File: src/rtl/pattern_programmer.sv
`default_nettype none
// ============================================================================
// Module      : pattern_programmer
// Description : Per-drum pattern edit buffers driven from front-panel controls
//               through a step cursor. A commit transfers the selected drum's
//               buffer to that drum's controller over a valid/ack handshake.
// Revision    : 1.0 - initial release
// ----------------------------------------------------------------------------
// Ports
//   clk            in   system clock, rising edge
//   rst            in   asynchronous active-high reset
//   en_i_n         in   active-low enable for user commands
//   drum_sel_i     in   [SEL_WIDTH]     selected drum index
//   cursor_inc_i   in   pulse: advance step cursor (wraps at PATTERN_WIDTH)
//   toggle_i       in   pulse: invert bit at cursor of selected drum
//   clear_i        in   pulse: zero selected drum's buffer (beats toggle)
//   commit_i       in   pulse: start load of selected drum's buffer
//   load_ack_i     in   acknowledge from target drum controller
//   load_valid_o   out  load request valid
//   load_sel_o     out  [DRUM_COUNT]    one-hot target, zero when idle
//   load_data_o    out  [PATTERN_WIDTH] pattern being loaded
//   edit_pattern_o out  [PATTERN_WIDTH] selected drum's buffer (display)
//   cursor_o       out  [COUNT_WIDTH]   current step cursor
//   busy_o         out  FSM not idle
//   done_o         out  one-cycle pulse on successful load
//   timeout_o      out  one-cycle pulse on aborted load
// Optional feature macro: PATTERN_LOAD_TIMEOUT_EN
//   When defined, a load with no ack for ACK_TIMEOUT cycles is aborted.
//   When undefined, a load waits indefinitely and timeout_o is tied 0.
// ============================================================================
module pattern_programmer #(
    parameter int PATTERN_WIDTH = 8,
    parameter int COUNT_WIDTH   = 4,
    parameter int DRUM_COUNT    = 5,
    parameter int SEL_WIDTH     = 3,
    parameter int ACK_TIMEOUT   = 15
) (
    input  logic                     clk,
    input  logic                     rst,
    input  logic                     en_i_n,
    input  logic [SEL_WIDTH-1:0]     drum_sel_i,
    input  logic                     cursor_inc_i,
    input  logic                     toggle_i,
    input  logic                     clear_i,
    input  logic                     commit_i,
    input  logic                     load_ack_i,
    output logic                     load_valid_o,
    output logic [DRUM_COUNT-1:0]    load_sel_o,
    output logic [PATTERN_WIDTH-1:0] load_data_o,
    output logic [PATTERN_WIDTH-1:0] edit_pattern_o,
    output logic [COUNT_WIDTH-1:0]   cursor_o,
    output logic                     busy_o,
    output logic                     done_o,
    output logic                     timeout_o
);

    typedef enum logic [0:0] {
        IDLE = 1'b0,
        LOAD = 1'b1
    } state_t;

    localparam logic [COUNT_WIDTH-1:0] c_CURSOR_LAST = COUNT_WIDTH'(PATTERN_WIDTH - 1);

    state_t                   r_state;
    state_t                   w_next_state;
    logic [PATTERN_WIDTH-1:0] r_buf [DRUM_COUNT];
    logic [COUNT_WIDTH-1:0]   r_cursor;
    logic [DRUM_COUNT-1:0]    r_sel;
    logic [PATTERN_WIDTH-1:0] r_data;
    logic                     r_done;
    logic                     r_timeout;

    logic                     w_sel_valid;
    logic [DRUM_COUNT-1:0]    w_sel_onehot;
    logic [PATTERN_WIDTH-1:0] w_sel_pattern;
    logic [PATTERN_WIDTH-1:0] w_toggle_mask;
    logic                     w_edit_ok;
    logic                     w_start;
    logic                     w_ack_done;
    logic                     w_expire;

    // Decode the select once; out-of-range selects give an all-zero one-hot
    // which both blanks the display and disables edits/commit.
    always_comb begin
        w_sel_onehot  = '0;
        w_sel_pattern = '0;
        for (int i = 0; i < DRUM_COUNT; i++) begin
            if (drum_sel_i == SEL_WIDTH'(i)) begin
                w_sel_onehot[i] = 1'b1;
                w_sel_pattern   = r_buf[i];
            end
        end
    end

    assign w_sel_valid   = |w_sel_onehot;
    assign w_edit_ok     = ~en_i_n & w_sel_valid;
    assign w_toggle_mask = PATTERN_WIDTH'(1) << r_cursor;

    // Cursor acts even with an invalid select, but not when disabled.
    always_ff @(posedge clk or posedge rst) begin
        if (rst) begin
            r_cursor <= '0;
        end else if (~en_i_n && cursor_inc_i) begin
            r_cursor <= (r_cursor == c_CURSOR_LAST) ? '0 : r_cursor + 1'b1;
        end
    end

    // Edit buffers. Toggle uses the pre-increment cursor since r_cursor is
    // only updated on this same edge.
    always_ff @(posedge clk or posedge rst) begin
        if (rst) begin
            for (int i = 0; i < DRUM_COUNT; i++) begin
                r_buf[i] <= '0;
            end
        end else if (w_edit_ok) begin
            for (int i = 0; i < DRUM_COUNT; i++) begin
                if (w_sel_onehot[i]) begin
                    if (clear_i) begin
                        r_buf[i] <= '0;
                    end else if (toggle_i) begin
                        r_buf[i] <= r_buf[i] ^ w_toggle_mask;
                    end
                end
            end
        end
    end

`ifdef PATTERN_LOAD_TIMEOUT_EN
    localparam int c_TO_W = $clog2(ACK_TIMEOUT + 1);
    localparam logic [c_TO_W-1:0] c_TO_LAST = c_TO_W'(ACK_TIMEOUT - 1);
    logic [c_TO_W-1:0] r_to_cnt;

    always_ff @(posedge clk or posedge rst) begin
        if (rst) begin
            r_to_cnt <= '0;
        end else if (w_start) begin
            r_to_cnt <= '0;
        end else if (r_state == LOAD) begin
            r_to_cnt <= r_to_cnt + 1'b1;
        end
    end
`endif

    always_ff @(posedge clk or posedge rst) begin
        if (rst) begin
            r_state <= IDLE;
        end else begin
            r_state <= w_next_state;
        end
    end

    // Commit is only accepted in IDLE; commits during LOAD are dropped.
    // Ack wins over expiry when both land on the same edge.
    always_comb begin
        w_next_state = r_state;
        w_start      = 1'b0;
        w_ack_done   = 1'b0;
        w_expire     = 1'b0;
        case (r_state)
            IDLE: begin
                if (w_edit_ok && commit_i) begin
                    w_next_state = LOAD;
                    w_start      = 1'b1;
                end
            end
            LOAD: begin
                if (load_ack_i) begin
                    w_next_state = IDLE;
                    w_ack_done   = 1'b1;
                end
`ifdef PATTERN_LOAD_TIMEOUT_EN
                else if (r_to_cnt == c_TO_LAST) begin
                    w_next_state = IDLE;
                    w_expire     = 1'b1;
                end
`endif
            end
            default: w_next_state = IDLE;
        endcase
    end

    // Load payload: snapshot is the pre-edit buffer value; data is held
    // after the transfer completes.
    always_ff @(posedge clk or posedge rst) begin
        if (rst) begin
            r_sel     <= '0;
            r_data    <= '0;
            r_done    <= 1'b0;
            r_timeout <= 1'b0;
        end else begin
            r_done    <= w_ack_done;
            r_timeout <= w_expire;
            if (w_start) begin
                r_sel  <= w_sel_onehot;
                r_data <= w_sel_pattern;
            end else if (w_ack_done || w_expire) begin
                r_sel  <= '0;
            end
        end
    end

    assign load_valid_o   = (r_state == LOAD);
    assign busy_o         = (r_state != IDLE);
    assign load_sel_o     = r_sel;
    assign load_data_o    = r_data;
    assign edit_pattern_o = w_sel_pattern;
    assign cursor_o       = r_cursor;
    assign done_o         = r_done;
    assign timeout_o      = r_timeout;

endmodule
`default_nettype wire

File: config.mk
export PLATFORM = ihp-sg13g2
export DESIGN_NAME = pattern_programmer
export DESIGN_NICKNAME = d
export VERILOG_FILES = /design/src/rtl/pattern_programmer.sv
export SDC_FILE = /design/constraint.sdc
export NUM_CORES = 1
export LEC_CHECK = 0
export ABC_AREA = 1
export BUFFER_PORTS_ARGS = -buffer_cell sg13g2_buf_2
export CAP_MARGIN = 20
export CORE_UTILIZATION = 60
export CTS_CLUSTER_DIAMETER = 40
export DETAILED_ROUTE_END_ITERATION = 10
export HOLD_SLACK_MARGIN = 0.06
export PLACE_DENSITY = 0.84
export SYNTH_ARGS = -nofsm -noshare
export SYNTH_HDL_FRONTEND = slang
export SYNTH_SLANG_ARGS = --single-unit
File: constraint.sdc
create_clock -name clk -period 3.09 [get_ports clk]
set_input_delay 0.1545 -clock clk [delete_from_list [all_inputs] [get_ports clk]]
set_output_delay 0.1545 -clock clk [all_outputs]
set_load 0.005 [all_outputs]
### Word-level counts from Yosys, hierarchy flattened

Index checks and enable logic that the tools add are counted.

* shifts and indexed selects: 1
* bitwise gates (word level): 8
* reductions and logical operators: 11
* eq/ne operators: 5
* $add $sub $neg: 1
* muxes and demuxes: 29

Operators by type and width (count)
* $mux 8: 15
* $xor 8x8->8: 5
* $reduce_and 3->1: 5
* $mux 1: 10
* $mux 5: 2
* $shl 1x4->8 const A: 1
* $eq 3x2->1 const B: 2
* $reduce_or 5->1: 1
* $add 4x1->4 const B: 1
* $eq 4x3->1 const B: 1
* $mux 4: 1
* $reduce_bool 2->1: 2
* $eq 3x1->1 const B: 1
* $eq 3x3->1 const B: 1
* $logic_not 3->1: 1
* $logic_and 1x1->1: 2
* $not 1->1: 2
* $pmux 1 s2: 1
* $and 1x1->1: 1

* register bits after elaboration: 59
* output and inout port bits: 29
* input bits: 11

### Longest topological paths before layout

Gate-level depths: netlist of the first run.

* depth after elaboration: 8
* gate-level depth with buffers: 7
* gate-level depth less buffers: 6

### Worst setup path after synthesis of the first run

OpenSTA, ideal clock, no wires.

* kind: flip-flop to flip-flop
* from: register r_state, in the netlist busy_o
* to: register r_data[0], in the netlist load_data_o[0]
* setup time: 0.120 ns
* data arrival time: 0.873 ns
* cell stages (with the launch flop): 7
* setup slack: 2.097 ns
* cells stage by stage: dfrbpq_1 -> nor3_1 -> o21ai_1 -> buf_2 -> buf_4 -> nor3_1 -> nor2b_1

* cells in the longest elaborated chain, start to end: 1

RTL lines
* start, declared: line 64 `state_t r_state;`
* start signal, assigned: line 148 `r_state <= w_next_state;`
* $mux 1: line 159 `case (r_state)`
* end signal, assigned: line 195 `r_data <= w_sel_pattern;`
* end, declared: line 69 `logic [PATTERN_WIDTH-1:0] r_data;`

Every way passes these cells.
A chain may end at the register's enable or synchronous reset.

### Worst setup path in the final report of the first run

* from: register r_state, in the netlist busy_o
* to: register r_data[1], in the netlist load_data_o[1]

The elaborated chain is that of the path after synthesis.

==> qor.yml, run 1 <==
placement:
  numPortBuffers: 38
  place_inst: 459
  routabilityCongestion: 0.462
  post-dp-hpwl_mm: 9.43
routing:
  viasPerCell: 6.47
  dr_wl_metal4_um: 992
  routed_wl_mm: 12.5
  metal2_length_mm: 6.29
  route.metal3.wl_mm: 5.17
  drc: 0
  detail-route-antenna-nets: 0
  wire_per_inst_um: 25.8
  firstDrtPassIters: 5
  highest-signal-layer: "Metal5"
  drt_iter0_drc: 278
  num_vias: 3124
power:
  power_density_nw_per_um2: 365
  leakage_nw: 202
  peakVddDrop_v: 0.00402
worst_setup_path:
  critPathLaunchType: "flip-flop"
  critPathCaptureType: "flip-flop"
  path_class: "flip-flop to flip-flop"
  worstPathRequired_ps: 3300
  crit_path_max_fanout: 8
  arrival_ps: 1570
synth:
  synth_nets: 419
  synth_cells: 408
  synth.most_common_cell: "nor3_1"
  yosysUniqueCellTypes: 26
  syn_area_um2: 5840
  yosysSeqAreaShare_pct: 49.5
  yosys.area.top_type_share_pct: 49.5
  synth_area_leader_cell: "dfrbpq_1"
  synth-seq-cells: 59
  synth-main-ff-cell: "dfrbpq_1"
  yosys_warnings: 1
  ys_top_cells_by_area: "dfrbpq_1 (49%), nor3_1 (14%), inv_1 (6.4%)"
  syn-mean-instance-area_um2: 14.3
  yosys-top-cells-count: "nor3_1 (90), inv_1 (69), dfrbpq_1 (59), a21oi_1 (41), nand2_1 (40)"
cells_and_area:
  n_antenna_cell: 0
  nets: 491
  stdcell_count: 483
  area_delta_synth_final_pct: 14.1
  drive_gt1_share_pct: 15.7
sta:
  tightest_slew_ps: 366
  fin_skew_ps: 3.41
  hold_viol: 0
  hold_ws_ps: 126
  drv_slew: 0
  relSlewSlack_pct: 85.4
  rsz0062_at_grt: "false"
  max_freq_mhz: 735
  fin_crit_ps: 1360
  drv_fanout: 1
  setup_tns_ps: 0
  fin_crit_sh_pct: 44.0
  setup_viol: 0
grt:
  grt_pass1_wl_mm: 20.2
  grt.overflow.total: 0
  grt_pass1_vias: 3021
  grt_max_degree: 17
  grt_antenna_before_repair: 0
  grt.total_usage_pct: 10.2
status:
  status: "finished, violations left"
  failed_checks: "fanout limit"
clock_tree:
  htreeDepth: 4
  clk_pin_slew_ps: 30
  cts_made_buffers: 17
  post-cts-setup-buffers: 0
  insertion_delay_ps: 330
  cts_sinks: 59
  clockBufferDepth: 2
  root_buffer: "buf_4"
  cts_tree: "built"
floorplanning:
  pin_count: 40
  coreArea_um2: 9300
  start_util_pct: 62.8
  nWellTaps: 0
  die_y_um: 134
  rows: 25
  die_w_um: 134
  die_area_um2: 17900
hold_path:
  hold_class: "input port to async pin"
run:
  drv_cap: 0
-- metrics by stage --
step / total power [mW] / cell area (µm²) / setup slack, ps / util [%]
floorplan: 1.64 / 5840 / 1690 / -
global placement: 1.78 / 6220 / 1730 / 66.8
detailed placement: 1.81 / 6220 / 1720 / 66.8
CTS: 2.43 / 6650 / 1750 / 71.5
global route: 2.55 / 6670 / 1610 / 71.7
finish: 2.43 / 6670 / 1730 / 71.7
-- timing repair --
action	4_1_cts	5_1_grt
hold endpoints to repair	2	1
hold buffers	1	1
gates resized for setup	0	0
-- metal layers --
| metal | vias up | GRT usage (%) |
|---|---|---|
| Metal1 | 1534 | - |
| Metal2 | 1421 | 27.2 |
| Metal3 | 167 | 14.4 |
| Metal4 | 2 | 0.867 |
| Metal5 | - | 0 |
-- final cells by class --
class                           count  area, µm²
Clock buffer                       17        392
Clock inverter                      5       27.2
Fill cell                         444       2630
Inverter                           72        415
Multi-Input combinational cell    268       2410
Sequential cell                    59       2890
Tie cell                            1       7.26
Timing Repair Buffer               61        530
-- worst paths after layout --
check | end | slack (ps) | cells after the start | startpoint
worst max-delay path | load_data_o[1] | 1730 | 5 | busy_o
worst min-delay path | r_buf[19] | 130 | 2 | rst
worst max register to register | load_data_o[1] | 1730 | 5 | busy_o
worst min register to register | load_sel_o[1] | 300 | 2 | load_sel_o[1]
max in group asynchronous | load_sel_o[0] | 2120 | 5 | rst
min in group clk | load_sel_o[3] | 130 | 5 | commit_i
-- registers in the layout (all words and copies together) (netlist names) --
name         count
r_buf           40
load_data_o      8
load_sel_o       5
cursor_o         4
busy_o           1
done_o           1
-- placed cells by master, fill, tap and decap left out, types with 3 or more instances in the layout --
cell type and count:
nor2_2 9, buf_8 16, nand2_2 5, nand2_1 40
o21ai_1 8, buf_1 21, nor3_1 90, nand2b_1 8
nand3_1 32, nor2b_1 9, a21oi_1 41, nor2_1 11
inv_1 74, dfrbpq_1 59, buf_2 38, or2_1 8
nor3_2 3
-- cells by family (layout without fill, tap and decap cells) --
group / count (synthesis) / in the layout / synth area share [%]
AND/OR/NAND/NOR: 215 / 215 / 32.6
buffers and inverters: 80 / 155 / 9.22
flip-flops: 59 / 59 / 49.5
AO/OA/AOI/OAI: 51 / 51 / 8.07
XOR/XNOR: 2 / 2 / 0.497
other: 1 / 1 / 0.124
-- critical path, stage by stage (launching register included) --
cell and delay (ps):
dfrbpq_1 210, nor3_1 330, o21ai_1 320, buf_1 200, nor3_1 140, nor2b_1 50
-- where the power goes --
group / internal (mW) / switching [mW] / total [mW]
Combinational: 0.151 / 0.243 / 0.393
Sequential: 1.31 / 0.104 / 1.42
Clock: 0.394 / 0.228 / 0.622
Note: power is estimated with default switching activity, not from simulation.
==> inputs of run 2 (changes only) <==
CORE_UTILIZATION = 53   (was 60)
PLACE_DENSITY = 0.78   (was 0.84)
clock period = 1.2 ns   (was 3.09 ns; I/O delays follow)
==> run 2 against run 1 <==
The run still ends with fanout limit unresolved. First-iteration DRC count up 5.8%. Die area up 9.7%. Routed wire length up 6.8%. Global-route usage down 0.62 points. Hold slack worse by 47 ps. Critical path type is now input port to flip-flop. Highest routed layer unchanged.
==> qor.yml, run 2 (synthesized netlist as in run 1, its figures left out) <==
routing:
  firstDrtPassIters: 4  # -1
  num_vias: 3189  # +2.1%
  routed_wl_mm: 13.3  # +6.8%
  detail-route-antenna-nets: 0  # unchanged
  drt_iter0_drc: 294  # +5.8%
  viasPerCell: 6.30  # -2.6%
  wire_per_inst_um: 26.3  # +1.9%
  drc: 0  # unchanged
cells_and_area:
  largest_reg_flops: 40  # unchanged
  area_delta_synth_final_pct: 18.0
  top_register: "r_buf"
  final_common_cell: "nor3_1"
  n_antenna_cell: 0  # unchanged
  final_cell_mix: "nor3_1 (90), inv_1 (73), dfrbpq_1 (59)"
  stdcell_count: 506  # +4.8%
  fillers: 542  # +22%
  nets: 514  # +4.7%
  drive_gt1_share_pct: 16.4  # +0.67 points
worst_setup_path:
  critPathSlowestCell: "dlygate4sd3_1"
  path_class: "input port to flip-flop"
  critPathLaunchType: "input port"
  critPathCaptureType: "flip-flop"
  crit_chain: "buf_2 > dlygate4sd3_1 > nor3_2 > buf_1 > dlygate4sd3_1 > nand2_1 > o21ai_1"
  slowest_delay_ps: 410  # +80 ps
  arrival_ps: 1320  # -250 ps
  crit_path_max_fanout: 7  # -1
  worstPathRequired_ps: 1400  # -1900 ps
  crit_top_cell: "dlygate4sd3_1"
floorplanning:
  rows: 27  # +8.0%
  die_area_um2: 19600  # +9.7%
  die_w_um: 140  # +4.7%
  nWellTaps: 0  # unchanged
  pin_count: 40  # unchanged
  start_util_pct: 54.7  # -8.1 points
  die_y_um: 140  # +4.7%
  coreArea_um2: 10700  # +15%
power:
  power_density_nw_per_um2: 910  # +150%
  pwr-share-clk_pct: 25.4  # -0.2 points
  combPwrFrac_pct: 16.5  # +0.3 points
  internal_power_mw: 4.81  # +160%
  swShare_pct: 23.3  # -0.36 points
  p_total_mw: 6.27  # +160%
  power_frac_seq_pct: 58.1  # about the same
  peakVddDrop_v: 0.00585  # +45%
  leakage_nw: 276  # +37%
  p_sw_mw: 1.46  # +150%
grt:
  grt.total_usage_pct: 9.59  # -0.62 points
  grt.overflow.total: 0  # unchanged
  grt_antenna_before_repair: 0  # unchanged
  grt_pass1_wl_mm: 20.6  # +2.4%
  grt_pass1_vias: 3021  # unchanged
  grt_max_degree: 17  # unchanged
status:
  status: "finished, violations left"
  failed_checks: "fanout limit"
sta:
  relSlewSlack_pct: 86.7  # +1.3 points
  drv_fanout: 1  # unchanged
  drv_slew: 0  # unchanged
  fin_skew_ps: 2.16  # -1.25 ps
  rsz0062_at_grt: "true"
  fin_crit_ps: 1120
  max_freq_mhz: 892
  setup_viol: 0  # unchanged
  fin_crit_sh_pct: 93.5
  tightest_slew_ps: 334  # -32.1 ps
  hold_viol: 0  # unchanged
run:
  drv_cap: 0  # unchanged
placement:
  place_inst: 476  # +3.7%
  routabilityCongestion: 0.458  # -0.91%
  numPortBuffers: 38  # unchanged
  post-dp-hpwl_mm: 9.85  # +4.5%
clock_tree:
  cts_sinks: 59  # unchanged
  root_buffer: "buf_4"
  htreeDepth: 4  # unchanged
  insertion_delay_ps: 330  # about the same
  clk_pin_slew_ps: 30  # about the same
  cts_tree: "built"
  cts_made_buffers: 17  # unchanged
  clockBufferDepth: 2  # unchanged
hold_path:
  hold_class: "input port to flip-flop"
==> run 2: path summary, 6_finish.rpt <==
check / cells past startpoint / to / slack (ps) / start
max: 7 / load_sel_o[3] / 80 / drum_sel_i[2]
min: 5 / cursor_o[1] / 80 / en_i_n
max reg2reg: 5 / r_buf[0] / 150 / cursor_o[0]
min reg2reg: 2 / r_buf[9] / 300 / r_buf[9]
max in group asynchronous: 5 / cursor_o[1] / 390 / rst
min in group asynchronous: 3 / r_buf[39] / 360 / rst
==> run 2: timing repair <==
| item | in CTS | in global routing |
|---|---|---|
| hold endpoints to repair | 8 | 0 |
| resized for setup | 0 | 2 |
| hold buffers | 6 | 0 |
| setup buffers | 0 | 2 |
| setup endpoints to repair | 0 | 2 |
==> run 2: through the flow <==
stage / TNS [ps] / cell area (µm²) / setup WS (ps) / hold slack [ps] / utilization (%)
finish: 0 / 6890 / 78.5 / 78.3 / 64.5
global route: -1.40 / 6890 / -1.40 / 90.0 / 64.5
CTS: 0 / 6870 / 35.8 / 73.1 / 64.3
detailed placement: 0 / 6350 / 111 / 215 / 59.5
global placement: 0 / 6350 / 135 / 216 / 59.5
floorplan: 0 / 5840 / 207 / 134 / -
==> run 2: critical path, delay by kind of cell <==
kind                   cells  cell delay (ps)
AOI/OAI and AO/OA          1               40
buffers and inverters      4             1010
and+or+nand+nor            2              220
==> run 2: final cells by class <==
class | instances | area [µm²] | share of cell area (%)
multi-input cells | 268 | 2410 | 35.0
clock buffers | 17 | 392 | 5.69
inverters | 72 | 417 | 6.05
flip-flops and latches | 59 | 2890 | 41.9
repair buffers | 84 | 746 | 10.8
clock inverters | 5 | 27.2 | 0.395
tie cells | 1 | 7.26 | 0.105
==> run 2: metal layers <==
layer | vias up | track usage, % | wire (µm)
Metal1 | 1587 | - | -
Metal2 | 1454 | 25.0 | 6600
Metal3 | 146 | 14.4 | 5710
Metal4 | 2 | 0.261 | 992
Metal5 | - | 0 | 5
==> run 2: power by group through the flow <==
stage	Combinational [mW]	Clock, mW	Sequential [mW]
5_1_grt	1.17	1.70	3.68
6_report	1.04	1.60	3.64
2_1_floorplan	0.630	0	3.59
3_3_place_gp	0.978	0	3.64
4_1_cts	1.04	1.61	3.63
3_5_place_dp	1.01	0	3.66
==> inputs of run 3 (changes only) <==
ABC_AREA = not set   (was 1)
==> run 3 against run 2 <==
The run still ends with fanout limit unresolved. Hold slack lost 14 ps. Die area grew 2.8%. Synthesized cell count shrank 13%. Area after synthesis grew 3.7%. Global-route usage shrank 0.65 points. Sequential share of layout area shrank 1.1 points. Via count shrank 4.8%. Critical path depth shrank 3. Non-clock buffer count grew 17. Core utilization grew 0.52 points. Highest routed layer is now Metal4.
==> qor.yml, run 3 <==
clock_tree:
  cts_sinks: 59  # unchanged
  htreeDepth: 4  # unchanged
  clockBufferDepth: 2  # unchanged
  insertion_delay_ps: 330  # about the same
  cts_made_buffers: 17  # unchanged
  clk_pin_slew_ps: 30  # about the same
  cts_tree: "built"
  post-cts-setup-buffers: 0  # unchanged
  root_buffer: "buf_4"
floorplanning:
  die_area_um2: 20100  # +2.8%
  coreArea_um2: 10900  # +1.8%
  die_w_um: 142  # +1.4%
  die_y_um: 142  # +1.4%
  nWellTaps: 0  # unchanged
  rows: 27  # unchanged
  pin_count: 40  # unchanged
  start_util_pct: 55.7  # +1.0 points
cells_and_area:
  area_delta_synth_final_pct: 16.8
  final_common_cell: "dfrbpq_1"
  drive_gt1_share_pct: 17.3  # +0.88 points
  multi_input_area_um2: 2820  # +17%
  fin_area_um2: 7080  # +2.7%
  layout.area.seq_um2: 2890  # unchanged
  nets: 465  # -9.5%
  largest_reg_flops: 40  # unchanged
  top_register: "r_buf"
  n_antenna_cell: 0  # unchanged
  fillers: 561  # +3.5%
  final_cell_mix: "dfrbpq_1 (59), a21oi_1 (50), buf_1 (50)"
grt:
  grt.total_usage_pct: 8.94  # -0.65 points
  grt_pass1_vias: 2943  # -2.6%
  grt.overflow.total: 0  # unchanged
  grt_antenna_before_repair: 0  # unchanged
  grt_pass1_wl_mm: 19.9  # -3.8%
  grt_max_degree: 17  # unchanged
routing:
  num_vias: 3035  # -4.8%
  viasPerCell: 6.64  # +5.4%
  drt_iter0_drc: 242  # -18%
  detail-route-antenna-nets: 0  # unchanged
  firstDrtPassIters: 4  # unchanged
  wire_per_inst_um: 27.9  # +6.0%
  drc: 0  # unchanged
  routed_wl_mm: 12.7  # -4.3%
synth:
  syn_area_um2: 6060  # +3.7%
  synth_cells: 357  # -13%
  synth.most_common_cell: "dfrbpq_1"
  yosys.area.top_type_share_pct: 47.7  # -1.8 points
  syn-mean-instance-area_um2: 17.0  # +19%
  yosysUniqueCellTypes: 32  # +23%
  synth_area_leader_cell: "dfrbpq_1"
  synth-main-ff-cell: "dfrbpq_1"
  yosysSeqAreaShare_pct: 47.7  # -1.8 points
  yosys-top-cells-count: "dfrbpq_1 (59), a21oi_1 (50), nand2_1 (41), nand3_1 (30), nor2_1 (26)"
  synth_nets: 368  # -12%
  synth-seq-cells: 59  # unchanged
  ys_top_cells_by_area: "dfrbpq_1 (48%), a21oi_1 (7.5%), mux2_1 (5.4%)"
  yosys_warnings: 1  # unchanged
worst_setup_path:
  rr_worst_depth: 5  # unchanged
  crit_chain: "mux2_2 > a22oi_1 > nand2_1 > buf_2"
  crit_path_max_fanout: 4  # -3
  critPathLaunchType: "flip-flop"
  path_class: "flip-flop to output pin"
  worstPathRequired_ps: 1140  # -260 ps
  slowest_delay_ps: 220  # -190 ps
  critPathCaptureType: "output pin"
  critPathSlowestCell: "dfrbpq_1"
  arrival_ps: 1050  # -270 ps
sta:
  drv_slew: 0  # unchanged
  hold_viol: 0  # unchanged
  rsz0062_at_grt: "false"
  setup_viol: 0  # unchanged
  fin_crit_ps: 1110  # -15.2 ps
  fin_skew_ps: 3.96  # +1.81 ps
  drv_fanout: 1  # unchanged
  tightest_slew_ps: 287  # -47.1 ps
  relSlewSlack_pct: 88.6  # +1.9 points
  fin_crit_sh_pct: 92.2  # -1.3 points
  setup_tns_ps: 0  # unchanged
  max_freq_mhz: 904  # +1.4%
hold_path:
  whs_path_depth: 4  # -1
  hold_class: "input port to flip-flop"
placement:
  place_area_um2: 6560  # +3.2%
  routabilityCongestion: 0.446  # -2.6%
  numPortBuffers: 38  # unchanged
  post-dp-hpwl_mm: 9.55  # -3.1%
run:
  drv_cap: 0  # unchanged
power:
  p_total_mw: 6.23  # -0.66%
  leakage_nw: 280  # +1.3%
  power_density_nw_per_um2: 881  # -3.2%
  peakVddDrop_v: 0.00869  # +49%
status:
  failed_checks: "fanout limit"
  status: "finished, violations left"
==> run 3: report_power, final <==
group	internal (mW)	switching (mW)	total, mW
Sequential	3.18	0.220	3.40
Combinational	0.536	0.709	1.25
Clock	1.02	0.572	1.59
==> run 3: worst paths after layout <==
kind	slack, ps	startpoint	to
setup / recovery	90	r_buf[1]	edit_pattern_o[1]
hold / removal	60	en_i_n	cursor_o[1]
setup reg to reg	100	cursor_o[3]	r_buf[4]
hold reg to reg	280	r_buf[36]	r_buf[36]
max in group asynchronous	420	rst	r_buf[4]
min in group asynchronous	390	rst	r_buf[38]
==> run 3: kinds of logic (layout without fill, tap and decap cells) <==
family	count (synthesis)	in the layout	share of synthesized area (%)
flip-flops	59	59	47.7
multiplexers	24	24	7.37
other	1	1	0.120
AO/OA/AOI/OAI	68	68	10.6
buffers and inverters	30	130	5.72
XOR/XNOR	3	3	0.719
AND/OR/NAND/NOR	172	172	27.8
==> run 3: final cells by class <==
cell class                      instances  share of cell area, %
Tie cell                                1                  0.103
Clock buffer                           17                   5.54
Timing Repair Buffer                  101                   12.8
Multi-Input combinational cell        267                   39.8
Clock inverter                          5                  0.385
Sequential cell                        59                   40.8
Inverter                                7                  0.564
==> run 3: per-layer routing <==
metal	vias up	routed length, µm	global-route usage, %
Metal5	-	0	0
Metal4	0	737	0.208
Metal3	103	5430	13.1
Metal2	1406	6570	23.7
Metal1	1526	-	-
==> run 3: through the flow <==
step           hold slack, ps  cells  setup slack (ps)  util [%]
2_1_floorplan             134    357               257         -
3_3_place_gp              205    428               145      60.2
3_5_place_dp              212    429               122      60.3
4_1_cts                  74.4    457              82.7      65.1
5_1_grt                  76.5    457              1.26      65.1
6_report                 63.9    457              93.8      65.1
==> run 3: what timing repair did <==
item,CTS,global route
hold endpoints to repair,11,0
resized for setup,0,0
hold buffers,6,0
endpoints found under the setup margin,0,0
==> run 3: worst max-delay path, delay by kind of cell (launching register included) <==
family,cells,cell delay (ps)
compound gates,1,100
mux,1,160
buf+inv,1,110
flops,1,220
simple gates,1,120
